Note: the PDK is modified. The flow below ran on ASAP7 with modified .lib files, in which the cells' delays, pin capacitances and power were randomly rescaled. The results are therefore not those of the original ASAP7. The other PDK files (.lef, .gds, wire RC) are unchanged.

File: src/rtl/ps2_pkg.sv
// ps2_pkg: shared types and constants for the PS/2 scan-code decoder.
//   key_event_t  - {brk, ext, code[7:0]} event word
//   dec_state_t  - decoder sequence state
//   byte constants for the set-2 prefixes and keyboard control responses
package ps2_pkg;

    typedef struct packed {
        logic       brk;
        logic       ext;
        logic [7:0] code;
    } key_event_t;

    localparam int KEY_EVENT_W = $bits(key_event_t);

    localparam logic [7:0] PREFIX_E0 = 8'hE0;
    localparam logic [7:0] PREFIX_F0 = 8'hF0;
    localparam logic [7:0] PREFIX_E1 = 8'hE1;

    // Keyboard-to-host control responses; these never form part of a key sequence.
    localparam logic [7:0] CTL_ERR0     = 8'h00;
    localparam logic [7:0] CTL_BAT_OK   = 8'hAA;
    localparam logic [7:0] CTL_ECHO     = 8'hEE;
    localparam logic [7:0] CTL_ACK      = 8'hFA;
    localparam logic [7:0] CTL_BAT_ERR0 = 8'hFC;
    localparam logic [7:0] CTL_BAT_ERR1 = 8'hFD;
    localparam logic [7:0] CTL_RESEND   = 8'hFE;
    localparam logic [7:0] CTL_ERR1     = 8'hFF;

    // Pause is reported as extended 77, a combination set 2 never uses otherwise.
    localparam logic [7:0] PAUSE_CODE = 8'h77;
    localparam logic [2:0] PAUSE_TAIL = 3'd7;

    typedef enum logic [2:0] {
        ST_IDLE,
        ST_E0,
        ST_F0,
        ST_E0F0,
        ST_PAUSE
    } dec_state_t;

    function automatic logic is_ctl_byte(input logic [7:0] b);
        logic hit;
        case (b)
            CTL_ERR0, CTL_BAT_OK, CTL_ECHO, CTL_ACK,
            CTL_BAT_ERR0, CTL_BAT_ERR1, CTL_RESEND, CTL_ERR1: hit = 1'b1;
            default:                                          hit = 1'b0;
        endcase
        return hit;
    endfunction

    function automatic key_event_t make_event(input logic brk, input logic ext,
                                              input logic [7:0] code);
        key_event_t ev;
        ev.brk  = brk;
        ev.ext  = ext;
        ev.code = code;
        return ev;
    endfunction

endpackage

File: src/rtl/ps2_event_fifo.sv
// ps2_event_fifo: first-word fall-through FIFO with valid/ready style control.
//   sysclk     - clock
//   reset      - synchronous active-high reset
//   push       - write push_data (ignored when full unless a pop happens too)
//   push_data  - entry to write
//   pop        - remove the head entry (ignored when empty)
//   head_data  - current head entry, combinationally visible
//   empty/full - occupancy flags
module ps2_event_fifo
    import ps2_pkg::*;
#(
    parameter int DEPTH = 4,
    parameter int WIDTH = 10
) (
    input  logic             sysclk,
    input  logic             reset,
    input  logic             push,
    input  logic [WIDTH-1:0] push_data,
    input  logic             pop,
    output logic [WIDTH-1:0] head_data,
    output logic             empty,
    output logic             full
);

    localparam int AW = $clog2(DEPTH);

    // One extra wrap bit distinguishes full from empty when the indices match.
    logic [AW:0]      wr_ptr_reg;
    logic [AW:0]      rd_ptr_reg;
    logic [WIDTH-1:0] mem_reg [DEPTH];

    logic do_pop;
    logic do_push;

    assign empty = (wr_ptr_reg == rd_ptr_reg);
    assign full  = (wr_ptr_reg[AW] != rd_ptr_reg[AW]) &&
                   (wr_ptr_reg[AW-1:0] == rd_ptr_reg[AW-1:0]);

    assign do_pop  = pop && !empty;
    // When full, a simultaneous pop frees the head slot, which is exactly the
    // slot the write pointer addresses, so the write can proceed.
    assign do_push = push && (!full || do_pop);

    assign head_data = mem_reg[rd_ptr_reg[AW-1:0]];

    always_ff @(posedge sysclk) begin
        if (reset) begin
            wr_ptr_reg <= '0;
            rd_ptr_reg <= '0;
            for (int i = 0; i < DEPTH; i++) begin
                mem_reg[i] <= '0;
            end
        end else begin
            if (do_push) begin
                mem_reg[wr_ptr_reg[AW-1:0]] <= push_data;
                wr_ptr_reg                  <= wr_ptr_reg + 1'b1;
            end
            if (do_pop) begin
                rd_ptr_reg <= rd_ptr_reg + 1'b1;
            end
        end
    end

endmodule

File: src/rtl/ps2_scancode_decoder.sv
// ps2_scancode_decoder: assembles PS/2 scan-code-set-2 byte sequences into key
// events and separates keyboard control responses from key traffic.
//   sysclk     - system clock
//   reset      - synchronous active-high reset
//   word/done  - received byte and its one-cycle valid strobe
//   ev_data    - head event {brk, ext, code}
//   ev_valid   - event FIFO non-empty
//   ev_ready   - consumer accepts the head event
//   ctl_strobe - one-cycle pulse after a control byte arrives
//   ctl_byte   - last control byte, held until the next strobe
//   overflow   - sticky: an event was dropped because the FIFO was full
module ps2_scancode_decoder
    import ps2_pkg::*;
#(
    parameter int DEPTH   = 4,
    parameter int TIMEOUT = 1000
) (
    input  logic        sysclk,
    input  logic        reset,
    input  logic [7:0]  word,
    input  logic        done,
    output logic [9:0]  ev_data,
    output logic        ev_valid,
    input  logic        ev_ready,
    output logic        ctl_strobe,
    output logic [7:0]  ctl_byte,
    output logic        overflow
);

    localparam int TW = $clog2(TIMEOUT + 1);
    localparam logic [TW-1:0] TMO_LAST = TW'(TIMEOUT - 1);

    dec_state_t  state_reg;
    logic [2:0]  pause_cnt_reg;
    logic [TW-1:0] tmo_cnt_reg;
    logic        ctl_strobe_reg;
    logic [7:0]  ctl_byte_reg;
    logic        overflow_reg;

    logic        byte_ctl;
    logic        byte_prefix;
    logic        push;
    key_event_t  push_event;
    logic        fifo_empty;
    logic        fifo_full;
    logic        pop;

    assign byte_ctl    = is_ctl_byte(word);
    assign byte_prefix = (word == PREFIX_E0) || (word == PREFIX_F0) || (word == PREFIX_E1);

    // Event generation is combinational from the registered state so the FIFO
    // captures the event on the same edge that consumes the final byte.
    always_comb begin
        push       = 1'b0;
        push_event = make_event(1'b0, 1'b0, word);
        if (done && !reset && !byte_ctl) begin
            if (state_reg == ST_PAUSE) begin
                // Pause tail bytes are skipped blindly; the last one emits the event.
                if (pause_cnt_reg == 3'd1) begin
                    push       = 1'b1;
                    push_event = make_event(1'b0, 1'b1, PAUSE_CODE);
                end
            end else if (!byte_prefix) begin
                push = 1'b1;
                case (state_reg)
                    ST_E0:   push_event = make_event(1'b0, 1'b1, word);
                    ST_F0:   push_event = make_event(1'b1, 1'b0, word);
                    ST_E0F0: push_event = make_event(1'b1, 1'b1, word);
                    default: push_event = make_event(1'b0, 1'b0, word);
                endcase
            end
        end
    end

    assign ev_valid = !fifo_empty;
    assign pop      = ev_valid && ev_ready;

    ps2_event_fifo #(
        .DEPTH (DEPTH),
        .WIDTH (KEY_EVENT_W)
    ) u_fifo (
        .sysclk    (sysclk),
        .reset     (reset),
        .push      (push),
        .push_data (push_event),
        .pop       (pop),
        .head_data (ev_data),
        .empty     (fifo_empty),
        .full      (fifo_full)
    );

    always_ff @(posedge sysclk) begin
        if (reset) begin
            state_reg      <= ST_IDLE;
            pause_cnt_reg  <= '0;
            tmo_cnt_reg    <= '0;
            ctl_strobe_reg <= 1'b0;
            ctl_byte_reg   <= '0;
            overflow_reg   <= 1'b0;
        end else begin
            ctl_strobe_reg <= 1'b0;

            if (push && fifo_full && !pop) begin
                overflow_reg <= 1'b1;
            end

            if (done) begin
                // A byte always wins over a timeout expiring on the same cycle.
                tmo_cnt_reg <= '0;
                if (byte_ctl) begin
                    ctl_strobe_reg <= 1'b1;
                    ctl_byte_reg   <= word;
                    state_reg      <= ST_IDLE;
                end else if (state_reg == ST_PAUSE) begin
                    pause_cnt_reg <= pause_cnt_reg - 3'd1;
                    if (pause_cnt_reg == 3'd1) begin
                        state_reg <= ST_IDLE;
                    end
                end else begin
                    case (word)
                        PREFIX_E0: state_reg <= ST_E0;
                        // F0 after E0 completes the extended-break prefix; after
                        // F0 or E0F0 it restarts a plain break.
                        PREFIX_F0: state_reg <= (state_reg == ST_E0) ? ST_E0F0 : ST_F0;
                        PREFIX_E1: begin
                            state_reg     <= ST_PAUSE;
                            pause_cnt_reg <= PAUSE_TAIL;
                        end
                        default:   state_reg <= ST_IDLE;
                    endcase
                end
            end else if (state_reg != ST_IDLE) begin
                if (tmo_cnt_reg == TMO_LAST) begin
                    state_reg   <= ST_IDLE;
                    tmo_cnt_reg <= '0;
                end else begin
                    tmo_cnt_reg <= tmo_cnt_reg + 1'b1;
                end
            end
        end
    end

    assign ctl_strobe = ctl_strobe_reg;
    assign ctl_byte   = ctl_byte_reg;
    assign overflow   = overflow_reg;

endmodule
File: config.mk
export PLATFORM = asap7
export DESIGN_NAME = ps2_scancode_decoder
export DESIGN_NICKNAME = d
export VERILOG_FILES = /design/src/rtl/ps2_pkg.sv /design/src/rtl/ps2_event_fifo.sv /design/src/rtl/ps2_scancode_decoder.sv
export SDC_FILE = /design/constraint.sdc
export NUM_CORES = 1
export LEC_CHECK = 0
export BUFFER_PORTS_ARGS = -buffer_cell BUFx4_ASAP7_75t_R
export CORE_ASPECT_RATIO = 2
export CORE_UTILIZATION = 60
export CORNER = TC
export DETAILED_ROUTE_END_ITERATION = 8
export PLACE_DENSITY = 0.88
export SYNTH_ARGS = -nofsm -noshare
export SYNTH_HDL_FRONTEND = slang
export SYNTH_SLANG_ARGS = --single-unit
export TC_NLDM_LIB_FILES = /design/modified/asap7sc7p5t_AO_RVT_TT_nldm_211120.lib /design/modified/asap7sc7p5t_INVBUF_RVT_TT_nldm_220122.lib /design/modified/asap7sc7p5t_OA_RVT_TT_nldm_211120.lib /design/modified/asap7sc7p5t_SIMPLE_RVT_TT_nldm_211120.lib /design/modified/asap7sc7p5t_SEQ_RVT_TT_nldm_220123.lib
export TNS_END_PERCENT = 5
File: constraint.sdc
# times in ps, capacitances in fF
create_clock -name sysclk -period 775 [get_ports sysclk]
set_clock_uncertainty 10 [all_clocks]
set_input_delay 155 -clock sysclk [delete_from_list [all_inputs] [get_ports sysclk]]
set_output_delay 155 -clock sysclk [all_outputs]
set_load 2 [all_outputs]
File: asap7_excerpts/config.mk
# Excerpt of asap7/config.mk
# The design's config.mk overrides what is set with ?=.
export DONT_USE_CELLS          = *x1p*_ASAP7* *xp*_ASAP7*
export DONT_USE_CELLS          += SDF* ICG*
export MIN_ROUTING_LAYER       ?= M2
export MIN_CLK_ROUTING_LAYER   ?= M4
export MAX_ROUTING_LAYER       ?= M7
File: asap7_excerpts/tech.lef
# Excerpt of asap7/lef/asap7_tech_1x_201209.lef
LAYER M2
  TYPE ROUTING ;
  DIRECTION HORIZONTAL ;
  WIDTH 0.018 ;
  PITCH 0.045 0.036 ;
END M2
LAYER M3
  TYPE ROUTING ;
  DIRECTION VERTICAL ;
  PITCH 0.036 ;
  WIDTH 0.018 ;
END M3
LAYER M4
  TYPE ROUTING ;
  DIRECTION HORIZONTAL ;
  PITCH 0.048 ;
  WIDTH 0.024 ;
END M4
LAYER M5
  TYPE ROUTING ;
  DIRECTION VERTICAL ;
  PITCH 0.048 ;
  WIDTH 0.024 ;
END M5
LAYER M6
  TYPE ROUTING ;
  DIRECTION HORIZONTAL ;
  PITCH 0.064 ;
  WIDTH 0.032 ;
END M6
LAYER M7
  TYPE ROUTING ;
  DIRECTION VERTICAL ;
  PITCH 0.064 ;
  WIDTH 0.032 ;
  TYPE ROUTING ;
  DIRECTION VERTICAL ;
END M7
# Excerpt of asap7/lef/asap7sc7p5t_28_R_1x_220121a.lef
SITE asap7sc7p5t
  CLASS CORE ;
  SIZE 0.054 BY 0.270 ;
END asap7sc7p5t
File: asap7_excerpts/setRC.tcl
# Excerpt of asap7/setRC.tcl
# kohm/um and fF/um, for estimates until the routed wires are extracted.
set_layer_rc -layer M2 -resistance 4.62311E-02 -capacitance 1.84542E-01
set_layer_rc -layer M3 -resistance 3.63251E-02 -capacitance 1.53955E-01
set_layer_rc -layer M4 -resistance 2.03083E-02 -capacitance 1.89434E-01
set_layer_rc -layer M5 -resistance 1.93005E-02 -capacitance 1.71593E-01
set_layer_rc -layer M6 -resistance 1.18619E-02 -capacitance 1.76146E-01
set_layer_rc -layer M7 -resistance 1.25311E-02 -capacitance 1.47030E-01
set_wire_rc -signal -resistance 3.23151E-02 -capacitance 1.73323E-01
set_wire_rc -clock -resistance 5.13971E-02 -capacitance 1.44549E-01
File: asap7_excerpts/modified/cells.lib
/* modified .lib (not the original values) */
/* Excerpt of the modified library that the flow read. Cells: for some kinds of gate, the type with
   the most instances after synthesis (run 1). It also covers part of the worst setup path after
   layout (run 1). Delay tables are given for some arcs of that path, cut to the rows and columns
   near its slews and loads. Where several tables fit an arc's edges, the slowest sets its delay;
   tables that set no delay on this path are left out. Further tables are examples, with their first
   few index points only. All files have the units and conditions of the first. Everything else is
   left out. */
/* /design/modified/asap7sc7p5t_AO_RVT_TT_nldm_211120.lib (modified) */
library (asap7sc7p5t_AO_RVT_TT_nldm_211120) {
  delay_model : table_lookup;
  capacitive_load_unit (1,ff);
  leakage_power_unit : "1pW";
  time_unit : "1ps";
  voltage_unit : "1V";
  nom_voltage : 0.7;
  lu_table_template (delay_template_7x7_x1) {
    variable_1 : input_net_transition;
    variable_2 : total_output_net_capacitance;
  }
  power_lut_template (power_template_7x7_x1) {
    variable_1 : input_transition_time;
    variable_2 : total_output_net_capacitance;
  }
  cell (AO21x1_ASAP7_75t_R) {
    area : 0.08748;
    leakage_power () {
      value : 80.0798;
    }
    pin (Y) {
      direction : output;
      function : "(A1 * A2) + (B)";
      timing () {
        related_pin : "B";
        timing_sense : positive_unate;
        timing_type : combinational;
        when : "(!A1 * A2)";
        cell_fall (delay_template_7x7_x1) {
          index_1 ("10, 20, 40, 80");
          index_2 ("0.72, 1.44, 2.88");
          values ( \
            "37.0581, 42.1846, 51.0273", \
            "41.3572, 46.4496, 55.3069", \
            "48.6221, 53.8862, 62.8874", \
            "59.0503, 64.5585, 73.8424" \
          );
        }
      }
      internal_power () {
        related_pin : "B";
        when : "(!A1 * !A2)";
        rise_power (power_template_7x7_x1) {
          index_1 ("5, 10, 20");
          index_2 ("0.72, 1.44, 2.88");
          values ( \
            "0.068729, 0.0714857, 0.0737426", \
            "0.0659002, 0.0685012, 0.070841", \
            "0.0631285, 0.0653206, 0.0682734" \
          );
        }
      }
    }
    pin (A1) {
      direction : input;
      capacitance : 0.656109;
    }
    pin (A2) {
      direction : input;
      capacitance : 0.672624;
    }
    pin (B) {
      direction : input;
      capacitance : 0.67347;
    }
  }
}
/* /design/modified/asap7sc7p5t_INVBUF_RVT_TT_nldm_220122.lib (modified) */
library (asap7sc7p5t_INVBUF_RVT_TT_nldm_211120) {
  lu_table_template (delay_template_7x7_x1) {
    variable_1 : input_net_transition;
    variable_2 : total_output_net_capacitance;
  }
  cell (BUFx2_ASAP7_75t_R) {
    area : 0.0729;
    leakage_power () {
      value : 77.7628;
    }
    pin (Y) {
      direction : output;
      function : "A";
    }
    pin (A) {
      direction : input;
      capacitance : 0.518251;
    }
  }
  cell (BUFx3_ASAP7_75t_R) {
    area : 0.08748;
    pin (Y) {
      direction : output;
      function : "A";
      timing () {
        related_pin : "A";
        timing_sense : positive_unate;
        timing_type : combinational;
        cell_rise (delay_template_7x7_x1) {
          index_1 ("5, 10, 20");
          index_2 ("11.52, 23.04, 46.08");
          values ( \
            "49.5347, 75.0531, 125.716", \
            "52.467, 77.967, 128.662", \
            "57.7036, 83.213, 133.913" \
          );
        }
      }
    }
    pin (A) {
      direction : input;
      capacitance : 0.610702;
    }
  }
  cell (BUFx4_ASAP7_75t_R) {
    area : 0.10206;
    pin (Y) {
      direction : output;
      function : "A";
      timing () {
        related_pin : "A";
        timing_sense : positive_unate;
        timing_type : combinational;
        cell_fall (delay_template_7x7_x1) {
          index_1 ("20, 40, 80");
          index_2 ("2.88, 5.76");
          values ( \
            "52.2443, 58.2829", \
            "64.5933, 70.6244", \
            "84.61, 91.0171" \
          );
        }
      }
    }
    pin (A) {
      direction : input;
      capacitance : 0.522588;
    }
  }
  cell (INVx1_ASAP7_75t_R) {
    area : 0.04374;
    leakage_power () {
      value : 20.9751;
    }
    pin (Y) {
      direction : output;
      function : "!A";
      timing () {
        related_pin : "A";
        timing_sense : negative_unate;
        timing_type : combinational;
        cell_rise (delay_template_7x7_x1) {
          index_1 ("5, 10, 20");
          index_2 ("0.72, 1.44, 2.88");
          values ( \
            "8.49579, 12.1047, 19.1579", \
            "10.7002, 14.2876, 21.2949", \
            "14.2596, 18.7804, 26.0325" \
          );
        }
      }
    }
    pin (A) {
      direction : input;
      capacitance : 0.706718;
    }
  }
}
/* /design/modified/asap7sc7p5t_OA_RVT_TT_nldm_211120.lib (modified) */
library (asap7sc7p5t_OA_RVT_TT_nldm_211120) {
  lu_table_template (delay_template_7x7_x1) {
    variable_1 : input_net_transition;
    variable_2 : total_output_net_capacitance;
  }
  cell (OA211x2_ASAP7_75t_R) {
    area : 0.11664;
    leakage_power () {
      value : 114.081;
    }
    pin (Y) {
      direction : output;
      function : "(A1 * B * C) + (A2 * B * C)";
      timing () {
        related_pin : "B";
        timing_sense : positive_unate;
        timing_type : combinational;
        when : "(A1 * A2 * C)";
        cell_fall (delay_template_7x7_x1) {
          index_1 ("20, 40, 80");
          index_2 ("1.44, 2.88");
          values ( \
            "72.6458, 79.9278", \
            "86.3873, 93.573", \
            "111.6, 118.985" \
          );
        }
      }
    }
    pin (A1) {
      direction : input;
      capacitance : 0.561306;
    }
    pin (A2) {
      direction : input;
      capacitance : 0.594444;
    }
    pin (B) {
      direction : input;
      capacitance : 0.452884;
    }
    pin (C) {
      direction : input;
      capacitance : 0.465122;
    }
  }
}
/* /design/modified/asap7sc7p5t_SIMPLE_RVT_TT_nldm_211120.lib (modified) */
library (asap7sc7p5t_SIMPLE_RVT_TT_nldm_211120) {
  lu_table_template (delay_template_7x7_x1) {
    variable_1 : input_net_transition;
    variable_2 : total_output_net_capacitance;
  }
  power_lut_template (power_template_7x7_x1) {
    variable_1 : input_transition_time;
    variable_2 : total_output_net_capacitance;
  }
  cell (AND3x1_ASAP7_75t_R) {
    area : 0.08748;
    leakage_power () {
      value : 67.5092;
    }
    pin (Y) {
      direction : output;
      function : "(A * B * C)";
      timing () {
        related_pin : "A";
        timing_sense : positive_unate;
        timing_type : combinational;
        cell_rise (delay_template_7x7_x1) {
          index_1 ("5, 10, 20");
          index_2 ("0.72, 1.44");
          values ( \
            "22.5603, 26.4562", \
            "23.895, 27.8396", \
            "26.8471, 30.6782" \
          );
        }
      }
    }
    pin (A) {
      direction : input;
      capacitance : 0.613345;
    }
    pin (B) {
      direction : input;
      capacitance : 0.575136;
    }
    pin (C) {
      direction : input;
      capacitance : 0.574382;
    }
  }
  cell (NAND2x1_ASAP7_75t_R) {
    area : 0.08748;
    leakage_power () {
      value : 64.7772;
    }
    pin (Y) {
      direction : output;
      function : "(!A) + (!B)";
      timing () {
        related_pin : "B";
        timing_sense : negative_unate;
        timing_type : combinational;
        cell_fall (delay_template_7x7_x1) {
          index_1 ("80, 160, 320");
          index_2 ("0.72, 1.44");
          values ( \
            "26.209, 35.0762", \
            "31.6031, 43.6578", \
            "35.4286, 52.073" \
          );
        }
      }
    }
    pin (A) {
      direction : input;
      capacitance : 1.22783;
    }
    pin (B) {
      direction : input;
      capacitance : 1.22801;
    }
  }
  cell (NOR2x1_ASAP7_75t_R) {
    area : 0.08748;
    leakage_power () {
      value : 45.1345;
    }
    pin (Y) {
      direction : output;
      function : "(!A * !B)";
      timing () {
        related_pin : "A";
        timing_sense : negative_unate;
        timing_type : combinational;
        cell_rise (delay_template_7x7_x1) {
          index_1 ("5, 10, 20");
          index_2 ("0.72, 1.44");
          values ( \
            "17.8526, 23.2494", \
            "20.7449, 26.1843", \
            "25.3369, 31.3896" \
          );
        }
      }
      internal_power () {
        related_pin : "B";
        rise_power (power_template_7x7_x1) {
          index_1 ("5, 10, 20");
          index_2 ("0.72, 1.44, 2.88");
          values ( \
            "0.125445, 0.127903, 0.12967", \
            "0.121468, 0.12525, 0.1263", \
            "0.118737, 0.120753, 0.122992" \
          );
        }
      }
    }
    pin (A) {
      direction : input;
      capacitance : 1.05143;
    }
    pin (B) {
      direction : input;
      capacitance : 1.06804;
    }
  }
  cell (OR3x1_ASAP7_75t_R) {
    area : 0.08748;
    leakage_power () {
      value : 64.2112;
    }
    pin (Y) {
      direction : output;
      function : "(A) + (B) + (C)";
      timing () {
        related_pin : "A";
        timing_sense : positive_unate;
        timing_type : combinational;
        cell_rise (delay_template_7x7_x1) {
          index_1 ("5, 10, 20");
          index_2 ("0.72, 1.44");
          values ( \
            "17.1631, 21.1108", \
            "19.3247, 23.265", \
            "23.0335, 26.9833" \
          );
        }
      }
    }
    pin (A) {
      direction : input;
      capacitance : 0.768962;
    }
    pin (B) {
      direction : input;
      capacitance : 0.718981;
    }
    pin (C) {
      direction : input;
      capacitance : 0.719352;
    }
  }
  cell (XOR2x2_ASAP7_75t_R) {
    area : 0.16038;
    leakage_power () {
      value : 148.363;
    }
    pin (Y) {
      direction : output;
      function : "(A * !B) + (!A * B)";
      timing () {
        related_pin : "A";
        timing_sense : positive_unate;
        timing_type : combinational;
        when : "!B";
        cell_rise (delay_template_7x7_x1) {
          index_1 ("5, 10, 20");
          index_2 ("1.44, 2.88, 5.76");
          values ( \
            "39.1955, 45.8428, 57.2353", \
            "41.248, 47.8909, 59.2832", \
            "45.0539, 51.6658, 63.0184" \
          );
        }
      }
    }
    pin (A) {
      direction : input;
      capacitance : 0.930045;
    }
    pin (B) {
      direction : input;
      capacitance : 0.981751;
    }
  }
}
/* /design/modified/asap7sc7p5t_SEQ_RVT_TT_nldm_220123.lib (modified) */
library (asap7sc7p5t_SEQ_RVT_TT_nldm_220123) {
  lu_table_template (delay_template_7x7) {
    variable_1 : input_net_transition;
    variable_2 : total_output_net_capacitance;
  }
  power_lut_template (passive_power_template_7x1) {
    variable_1 : input_transition_time;
  }
  cell (DFFHQNx1_ASAP7_75t_R) {
    area : 0.2916;
    leakage_power () {
      value : 119.463;
    }
    pin (QN) {
      direction : output;
      function : "IQN";
      timing () {
        related_pin : "CLK";
        timing_sense : non_unate;
        timing_type : rising_edge;
        cell_rise (delay_template_7x7) {
          index_1 ("20, 40");
          index_2 ("0.72, 1.44");
          values ( \
            "50.8322, 55.6144", \
            "56.125, 60.9094" \
          );
        }
      }
    }
    pin (CLK) {
      direction : input;
      capacitance : 0.52221;
      internal_power () {
        when : "(!D * !QN)";
        fall_power (passive_power_template_7x1) {
          index_1 ("5, 10");
          values ( \
            "0.447593, 0.444916" \
          );
        }
      }
    }
    pin (D) {
      direction : input;
      capacitance : 0.614704;
    }
    ff (IQN,IQNN) {
      clocked_on : "CLK";
      next_state : "!D";
    }
  }
}
(results with the modified .lib)
The excerpt's cells in the synthesized netlist (run 1).
Cells by type: DFFHQNx1 (number 74, total area 21.578 µm²); AO21x1 (number 62, total area 5.424 µm²); INVx1 (number 53, total area 2.318 µm²); NOR2x1 (number 43, total area 3.762 µm²); AND3x1 (number 42, total area 3.674 µm²); NAND2x1 (number 30, total area 2.624 µm²); OA211x2 (number 28, total area 3.266 µm²); BUFx2 (number 18, total area 1.312 µm²); OR3x1 (number 11, total area 0.962 µm²); BUFx3 (number 7, total area 0.612 µm²); XOR2x2 (number 6, total area 0.962 µm²); types not in the excerpt (21) (number 89, total area 10.439 µm²); total (number 463, total area 56.935 µm²).

Worst setup path after layout (run 1), arc by arc. With extracted wires. A load is pins plus wire; the timer also models wire resistance, so a delay can differ from the table's value at that load.

Path type: flip-flop to output port. Launch clock arrival: 110.8 ps.

Arc by arc: DFFHQNx1 (timing arc CLK -> QN, transitions rise -> rise, wire delay to the input 0.0 ps, input transition 38.0 ps, fanout 1, load 0.66 fF, arc delay 55.2 ps, arrival at the output 166.0 ps); BUFx3 (timing arc A -> Y, transitions rise -> rise, wire delay to the input 0.0 ps, input transition 16.6 ps, fanout 40, load 40.33 fF, arc delay 109.9 ps, arrival at the output 276.0 ps); NAND2x1 (timing arc B -> Y, transitions rise -> fall, wire delay to the input 14.1 ps, input transition 226.0 ps, fanout 1, load 0.81 fF, arc delay 35.0 ps, arrival at the output 325.0 ps); OA211x2 (timing arc B -> Y, transitions fall -> fall, wire delay to the input 0.1 ps, input transition 59.9 ps, fanout 1, load 0.75 fF, arc delay 95.4 ps, arrival at the output 420.5 ps); AO21x1 (timing arc B -> Y, transitions fall -> fall, wire delay to the input 0.1 ps, input transition 31.3 ps, fanout 1, load 0.79 fF, arc delay 46.0 ps, arrival at the output 466.6 ps); BUFx4 (timing arc A -> Y, transitions fall -> fall, wire delay to the input 0.1 ps, input transition 20.4 ps, fanout 1, load 2.15 fF, arc delay 50.9 ps, arrival at the output 517.6 ps).

Arrival: 517.7 ps. Data required time: 610.0 ps. Setup slack: 92.3 ps.

(results with the modified .lib)
==> results.sh, run 1 <==
export IMPL_core_area_um2=92.6
export IMPL_worst_pin_slew_ps=238
export IMPL_cp_data_required_time_ps=610
export IMPL_synth_cells=463
export IMPL_clockBufferDepth=2
export IMPL_final_antenna_net_count=0
export IMPL_wl_m3_um=605
export IMPL_yosysWarnings=1
export IMPL_post_route_min_period_ps=683
export IMPL_grt_ovfl_total=0
export IMPL_status="finished, final reports clean"
export IMPL_seq_area_frac_synth_pct=37.9
export IMPL_cellPowerDensity_nw_per_um2=3010
export IMPL_syn_area_um2=56.9
export IMPL_final_cell_mix="DFFHQNx1 (74), AO21x1 (62), INVx1 (53)"
export IMPL_fill_cells=481
export IMPL_dp_hpwl_um=779
export IMPL_final_hold_violation_count=0
export IMPL_path_max_fanout=40
export IMPL_dp_cells=568
export IMPL_design_die_area_um2=140
export IMPL_ir_drop_v=0.000675
export IMPL_grt_pass1_wl_mm=1.70
export IMPL_layout_worst_path_cycle_share_pct=88.1
export IMPL_final_max_slew_viol_count=0
export IMPL_layout_commonest_cell="DFFHQNx1"
export IMPL_nets=491
export IMPL_largest_reg_flops=40
export IMPL_clk_latency_ps=111
export IMPL_final_setup_tns_ps=0
export IMPL_cap_violations=0
export IMPL_antennaDiodeCount=0
export IMPL_ys_ff_latch=74
export IMPL_grt_pass1_vias=3826
export IMPL_hold_path_class="reg2reg"
export IMPL_use_m2_pct=16.7
export IMPL_start_kind="flop"
export IMPL_die_y_um=15.8
export IMPL_drive_above_1_share_pct=27.1
export IMPL_drt_first_pass_iters=4
export IMPL_ctsHoldBuffers=0
export IMPL_wl_m4_um=71
export IMPL_setup_viol=0
export IMPL_drcViolationCount=0
export IMPL_io_pins=33
export IMPL_die_width_um=8.89
export IMPL_grt_total_usage_pct=9.60
export IMPL_busiest_layer="M3"
export IMPL_clock_sinks=74
export IMPL_area_delta_synth_final_pct=8.91
export IMPL_start_util_pct=61.5
export IMPL_wl_per_cell_um=1.79
export IMPL_io_buffers=32
export IMPL_path_class="reg2out"
export IMPL_synth_flop_cell="DFFHQNx1"
export IMPL_syn_nets=475
export IMPL_drt_iter0_markers=55
export IMPL_multiInputGateArea_um2=30.0
export IMPL_cts_root_buf="BUFx4"
export IMPL_utilization_pct=67.0
export IMPL_routed_via_count=3992
export IMPL_timing_final_ws_setup_ps=92.3
export IMPL_numCtsBuffers=9
export IMPL_worst_setup_path_end_kind="output port"
export IMPL_use_m4_pct=1.84
export IMPL_use_m3_pct=23.1
export IMPL_gp_congestion=0.542
export IMPL_synth_cell_types=32
export IMPL_cts_tree="built"
export IMPL_p_leak_nw=35.0
export IMPL_path_clk_slew_ps=38
export IMPL_pre_cts_ws_ps=59.2
export IMPL_ff_latch_area_um2=21.6
export IMPL_route_layer_m2_wl_um=323
export IMPL_rows=50
export IMPL_cts_max_level=3
export IMPL_wirelength_mm=1.04
export IMPL_power_total_w=0.000187
export IMPL_cts_resized=0
export IMPL_cts_setup_buffers=0
export IMPL_via_per_inst=6.85
export IMPL_async_flop_share_pct=0
export IMPL_rsz0062_at_grt="no"
export IMPL_slew_headroom_pct=25.7
export IMPL_final_cells=583
export IMPL_syn_area_per_cell_um2=0.123
export IMPL_grt_max_degree=41
export IMPL_arrival_ps=518
export IMPL_fmax_ghz=1.46
-- final timing paths --
kind                                           from                        endpoint  slack (ps)  cells past startpoint
setup / recovery                               flop                      ev_data[7]          92                      5
hold / removal                overflow$_SDFFE_PP0P_           overflow$_SDFFE_PP0P_          55                      1
setup reg to reg  u_fifo.wr_ptr_reg[1]$_SDFFE_PP0P_  u_fifo.mem_reg[3][5]$_DFFE_PP_         134                      6
hold reg to reg               overflow$_SDFFE_PP0P_           overflow$_SDFFE_PP0P_          55                      1
-- critical path: stages, from the launching register on --
cell and delay, ps:
DFFHQNx1 55, BUFx3 110, NAND2x1 35, OA211x2 95
AO21x1 46, BUFx4 51
-- cell usage after synthesis, types with 2 or more instances --
library cell	count	area (um^2)
OR2x2	6	0.525
AND2x2	15	1.31
BUFx3	7	0.612
XOR2x2	6	0.962
BUFx6f	7	1.02
OR3x1	11	0.962
XNOR2x2	5	0.802
OAI21x1	3	0.350
AOI21x1	5	0.583
INVx1	53	2.32
OA33x2	2	0.292
AO21x2	6	0.612
BUFx2	18	1.31
NAND2x1	30	2.62
OA211x2	28	3.27
AO32x1	9	1.05
AND4x2	3	0.350
AND3x1	42	3.67
NAND2x2	2	0.292
AND5x1	2	0.233
AND4x1	3	0.306
AO21x1	62	5.42
OA21x2	5	0.510
OR4x1	7	0.714
NOR2x1	43	3.76
AOI221x1	2	0.408
AOI211x1	3	0.525
DFFHQNx1	74	21.6
-- layer usage --
| metal | up-vias | share of wire [%] |
|---|---|---|
| M7 | - | 0 |
| M5 | 0 | 4.0 |
| M2 | 2142 | 31 |
| M4 | 38 | 6.8 |
| M1 | 1611 | - |
| M3 | 201 | 58 |
| M6 | 0 | 0 |
-- kinds of logic (layout without fill, tap and decap cells) --
logic type | Yosys count | count (layout) | share of synthesized area [%]
compound gates | 125 | 125 | 22.9
xor+xnor | 11 | 11 | 3.10
buf+inv | 86 | 106 | 9.45
flops | 74 | 74 | 37.9
simple gates | 167 | 167 | 26.7
-- area by class of cell --
| cell class | count | area share, % |
|---|---|---|
| Inverter | 53 | 3.74 |
| Tap cell | 100 | 4.70 |
| Multi-Input combinational cell | 303 | 48.3 |
| Clock inverter | 3 | 0.306 |
| Clock buffer | 12 | 2.00 |
| Timing Repair Buffer | 38 | 6.11 |
| Sequential cell | 74 | 34.8 |
-- metrics by stage --
| stage | area (um^2) | hold slack (ps) |
|---|---|---|
| after global placement | 60.6 | 55.0 |
| after detailed placement | 60.6 | 56.0 |
| final | 62.0 | 54.8 |
| after CTS | 62.0 | 55.3 |
| after global routing | 62.0 | 59.2 |
| after floorplan | 56.9 | 52.9 |
-- report_power, final --
group / total [W] / switching [W] / internal [W]
Sequential: 0.0000969 / 0.00000475 / 0.0000921
Combinational: 0.0000330 / 0.0000214 / 0.0000116
Clock: 0.0000568 / 0.0000398 / 0.0000170
Power figures use the tool's default switching activity.
==> inputs of run 2 (changes only) <==
==> constraint.sdc (replaced) <==
# times in ps, capacitances in fF
create_clock -name sysclk -period 700 [get_ports sysclk]
set_clock_uncertainty 10 [all_clocks]
set_input_delay 140 -clock sysclk [delete_from_list [all_inputs] [get_ports sysclk]]
set_output_delay 140 -clock sysclk [all_outputs]
set_load 2 [all_outputs]
(results with the modified .lib)
==> run 2 against run 1 <==
Compared with the run above: via count is 0.23% higher; die area stayed put; wire length is 0.48% higher; combinational power is 10% higher; register-to-register slack worse by 11 ps; clock power is 18% higher; core utilization is 0.71 points higher; sequential share of layout area is 0.36 points lower; worst setup slack worse by 45 ps; non-clock buffer count is 4 higher; clock-buffer cell count stayed put.
==> results.sh, run 2 (synthesized netlist as in run 1, its figures left out) <==
export IMPL_rows=50
export IMPL_holdWs_ps=54.7
export IMPL_worst_r2r_startpoint="u_fifo.wr_ptr_reg[0]$_SDFFE_PP0P_"
export IMPL_area_delta_synth_final_pct=10.1
export IMPL_ir_drop_v=0.000854
export IMPL_setup_viol=0
export IMPL_grt_pass1_wl_mm=1.68
export IMPL_rsz0062_at_grt="no"
export IMPL_r2r_cells=6
export IMPL_io_pins=33
export IMPL_start_util_pct=61.5
export IMPL_clockBufferDepth=2
export IMPL_final_cell_mix="DFFHQNx1 (74), AO21x1 (62), INVx1 (53)"
export IMPL_cts_setup_buffers=0
export IMPL_final_setup_tns_ps=0
export IMPL_die_y_um=15.8
export IMPL_path_max_fanout=14
export IMPL_endpoint="ev_data[3]"
export IMPL_wirelength_mm=1.05
export IMPL_stdcell_area_um2=62.7
export IMPL_drive_above_1_share_pct=27.9
export IMPL_gp_congestion=0.544
export IMPL_final_hold_violation_count=0
export IMPL_drt_iter0_markers=70
export IMPL_worst_setup_path_end_kind="output port"
export IMPL_grt_pass1_vias=3803
export IMPL_cap_violations=0
export IMPL_grt_ovfl_total=0
export IMPL_status="finished, final reports clean"
export IMPL_dpl_cell_area_um2=61.1
export IMPL_clk_latency_ps=113
export IMPL_dp_hpwl_um=818
export IMPL_grt_total_usage_pct=9.41
export IMPL_drcViolationCount=0
export IMPL_slew_headroom_pct=28.4
export IMPL_path_clk_slew_ps=41
export IMPL_fmax_ghz=1.53
export IMPL_antennaDiodeCount=0
export IMPL_hold_path_class="reg2reg"
export IMPL_cts_root_buf="BUFx4"
export IMPL_cts_resized=0
export IMPL_routed_via_count=4001
export IMPL_final_antenna_net_count=0
export IMPL_layout_worst_path_cycle_share_pct=93.3
export IMPL_drt_first_pass_iters=4
export IMPL_holdCritStartpoint="overflow$_SDFFE_PP0P_"
export IMPL_wl_per_cell_um=1.78
export IMPL_p_leak_nw=35.8
export IMPL_rr_endpoint="u_fifo.mem_reg[3][6]$_DFFE_PP_"
export IMPL_largest_reg_flops=40
export IMPL_grt_max_degree=39
export IMPL_worst_pin_slew_ps=229
export IMPL_cp_data_required_time_ps=550
export IMPL_ctsHoldBuffers=0
export IMPL_core_area_um2=92.6
export IMPL_post_route_min_period_ps=653
export IMPL_die_width_um=8.89
export IMPL_r2r_slack_ps=123
export IMPL_start_kind="flop"
export IMPL_io_buffers=32
export IMPL_cellPowerDensity_nw_per_um2=3360
export IMPL_design_die_area_um2=140
export IMPL_cts_max_level=3
export IMPL_path_class="reg2out"
export IMPL_final_max_slew_viol_count=0
export IMPL_fill_cells=496
export IMPL_layout_commonest_cell="DFFHQNx1"
export IMPL_numCtsBuffers=9
export IMPL_nets=495
export IMPL_arrival_ps=503
export IMPL_cts_tree="built"
export IMPL_clock_sinks=74
export IMPL_via_per_inst=6.80
run 2: critical path: stages, from the launching register on:
cell,delay [ps]
DFFHQNx1,117
BUFx6f,79
NAND2x1,20
OA211x2,71
AO21x1,45
BUFx4,52
run 2: cell type report:
cell class	count	area [um^2]	share of cell area, %
multi-input combinational	303	30.0	47.8
sequential	74	21.6	34.4
tap	100	2.92	4.65
clock buffer	12	1.25	2.00
inverter	53	2.32	3.70
timing repair buffer	42	4.32	6.89
clock inverter	4	0.306	0.489
run 2: worst min path at each step:
stage               cells after the start                    end  slack [ps]
global route                            1  overflow$_SDFFE_PP0P_          59
detailed placement                      1  overflow$_SDFFE_PP0P_          56
CTS                                     1  overflow$_SDFFE_PP0P_          56
floorplan                               1  overflow$_SDFFE_PP0P_          53
finish                                  1  overflow$_SDFFE_PP0P_          55
global placement                        1  overflow$_SDFFE_PP0P_          55
run 2: power breakdown:
part	switching (W)	internal, W	leakage [nW]	total (W)
logic	0.0000232	0.0000131	26.4	0.0000363
clock network	0.0000470	0.0000198	0.972	0.0000668
registers	0.00000552	0.000102	8.48	0.000107
total	0.0000758	0.000135	35.8	0.000211
run 2: stage by stage:
stage | instances | worst slack (ps) | power [W] | utilization (%)
after CTS | 588 | 46.2 | 0.000211 | 67.7
after global placement | 572 | 35.8 | 0.000148 | 66.0
after detailed placement | 572 | 29.4 | 0.000148 | 66.0
after floorplan | 463 | 104 | 0.000141 | -
final | 588 | 46.9 | 0.000211 | 67.7
after global routing | 588 | 29.9 | 0.000217 | 67.7
run 2: per-layer routing:
layer,wire [um],track usage (%),vias up
M4,54,1.93,39
M7,0,0,-
M3,634,23.7,182
M5,32,3.53,0
M1,-,-,1620
M2,325,15.6,2160
M6,0,0,0
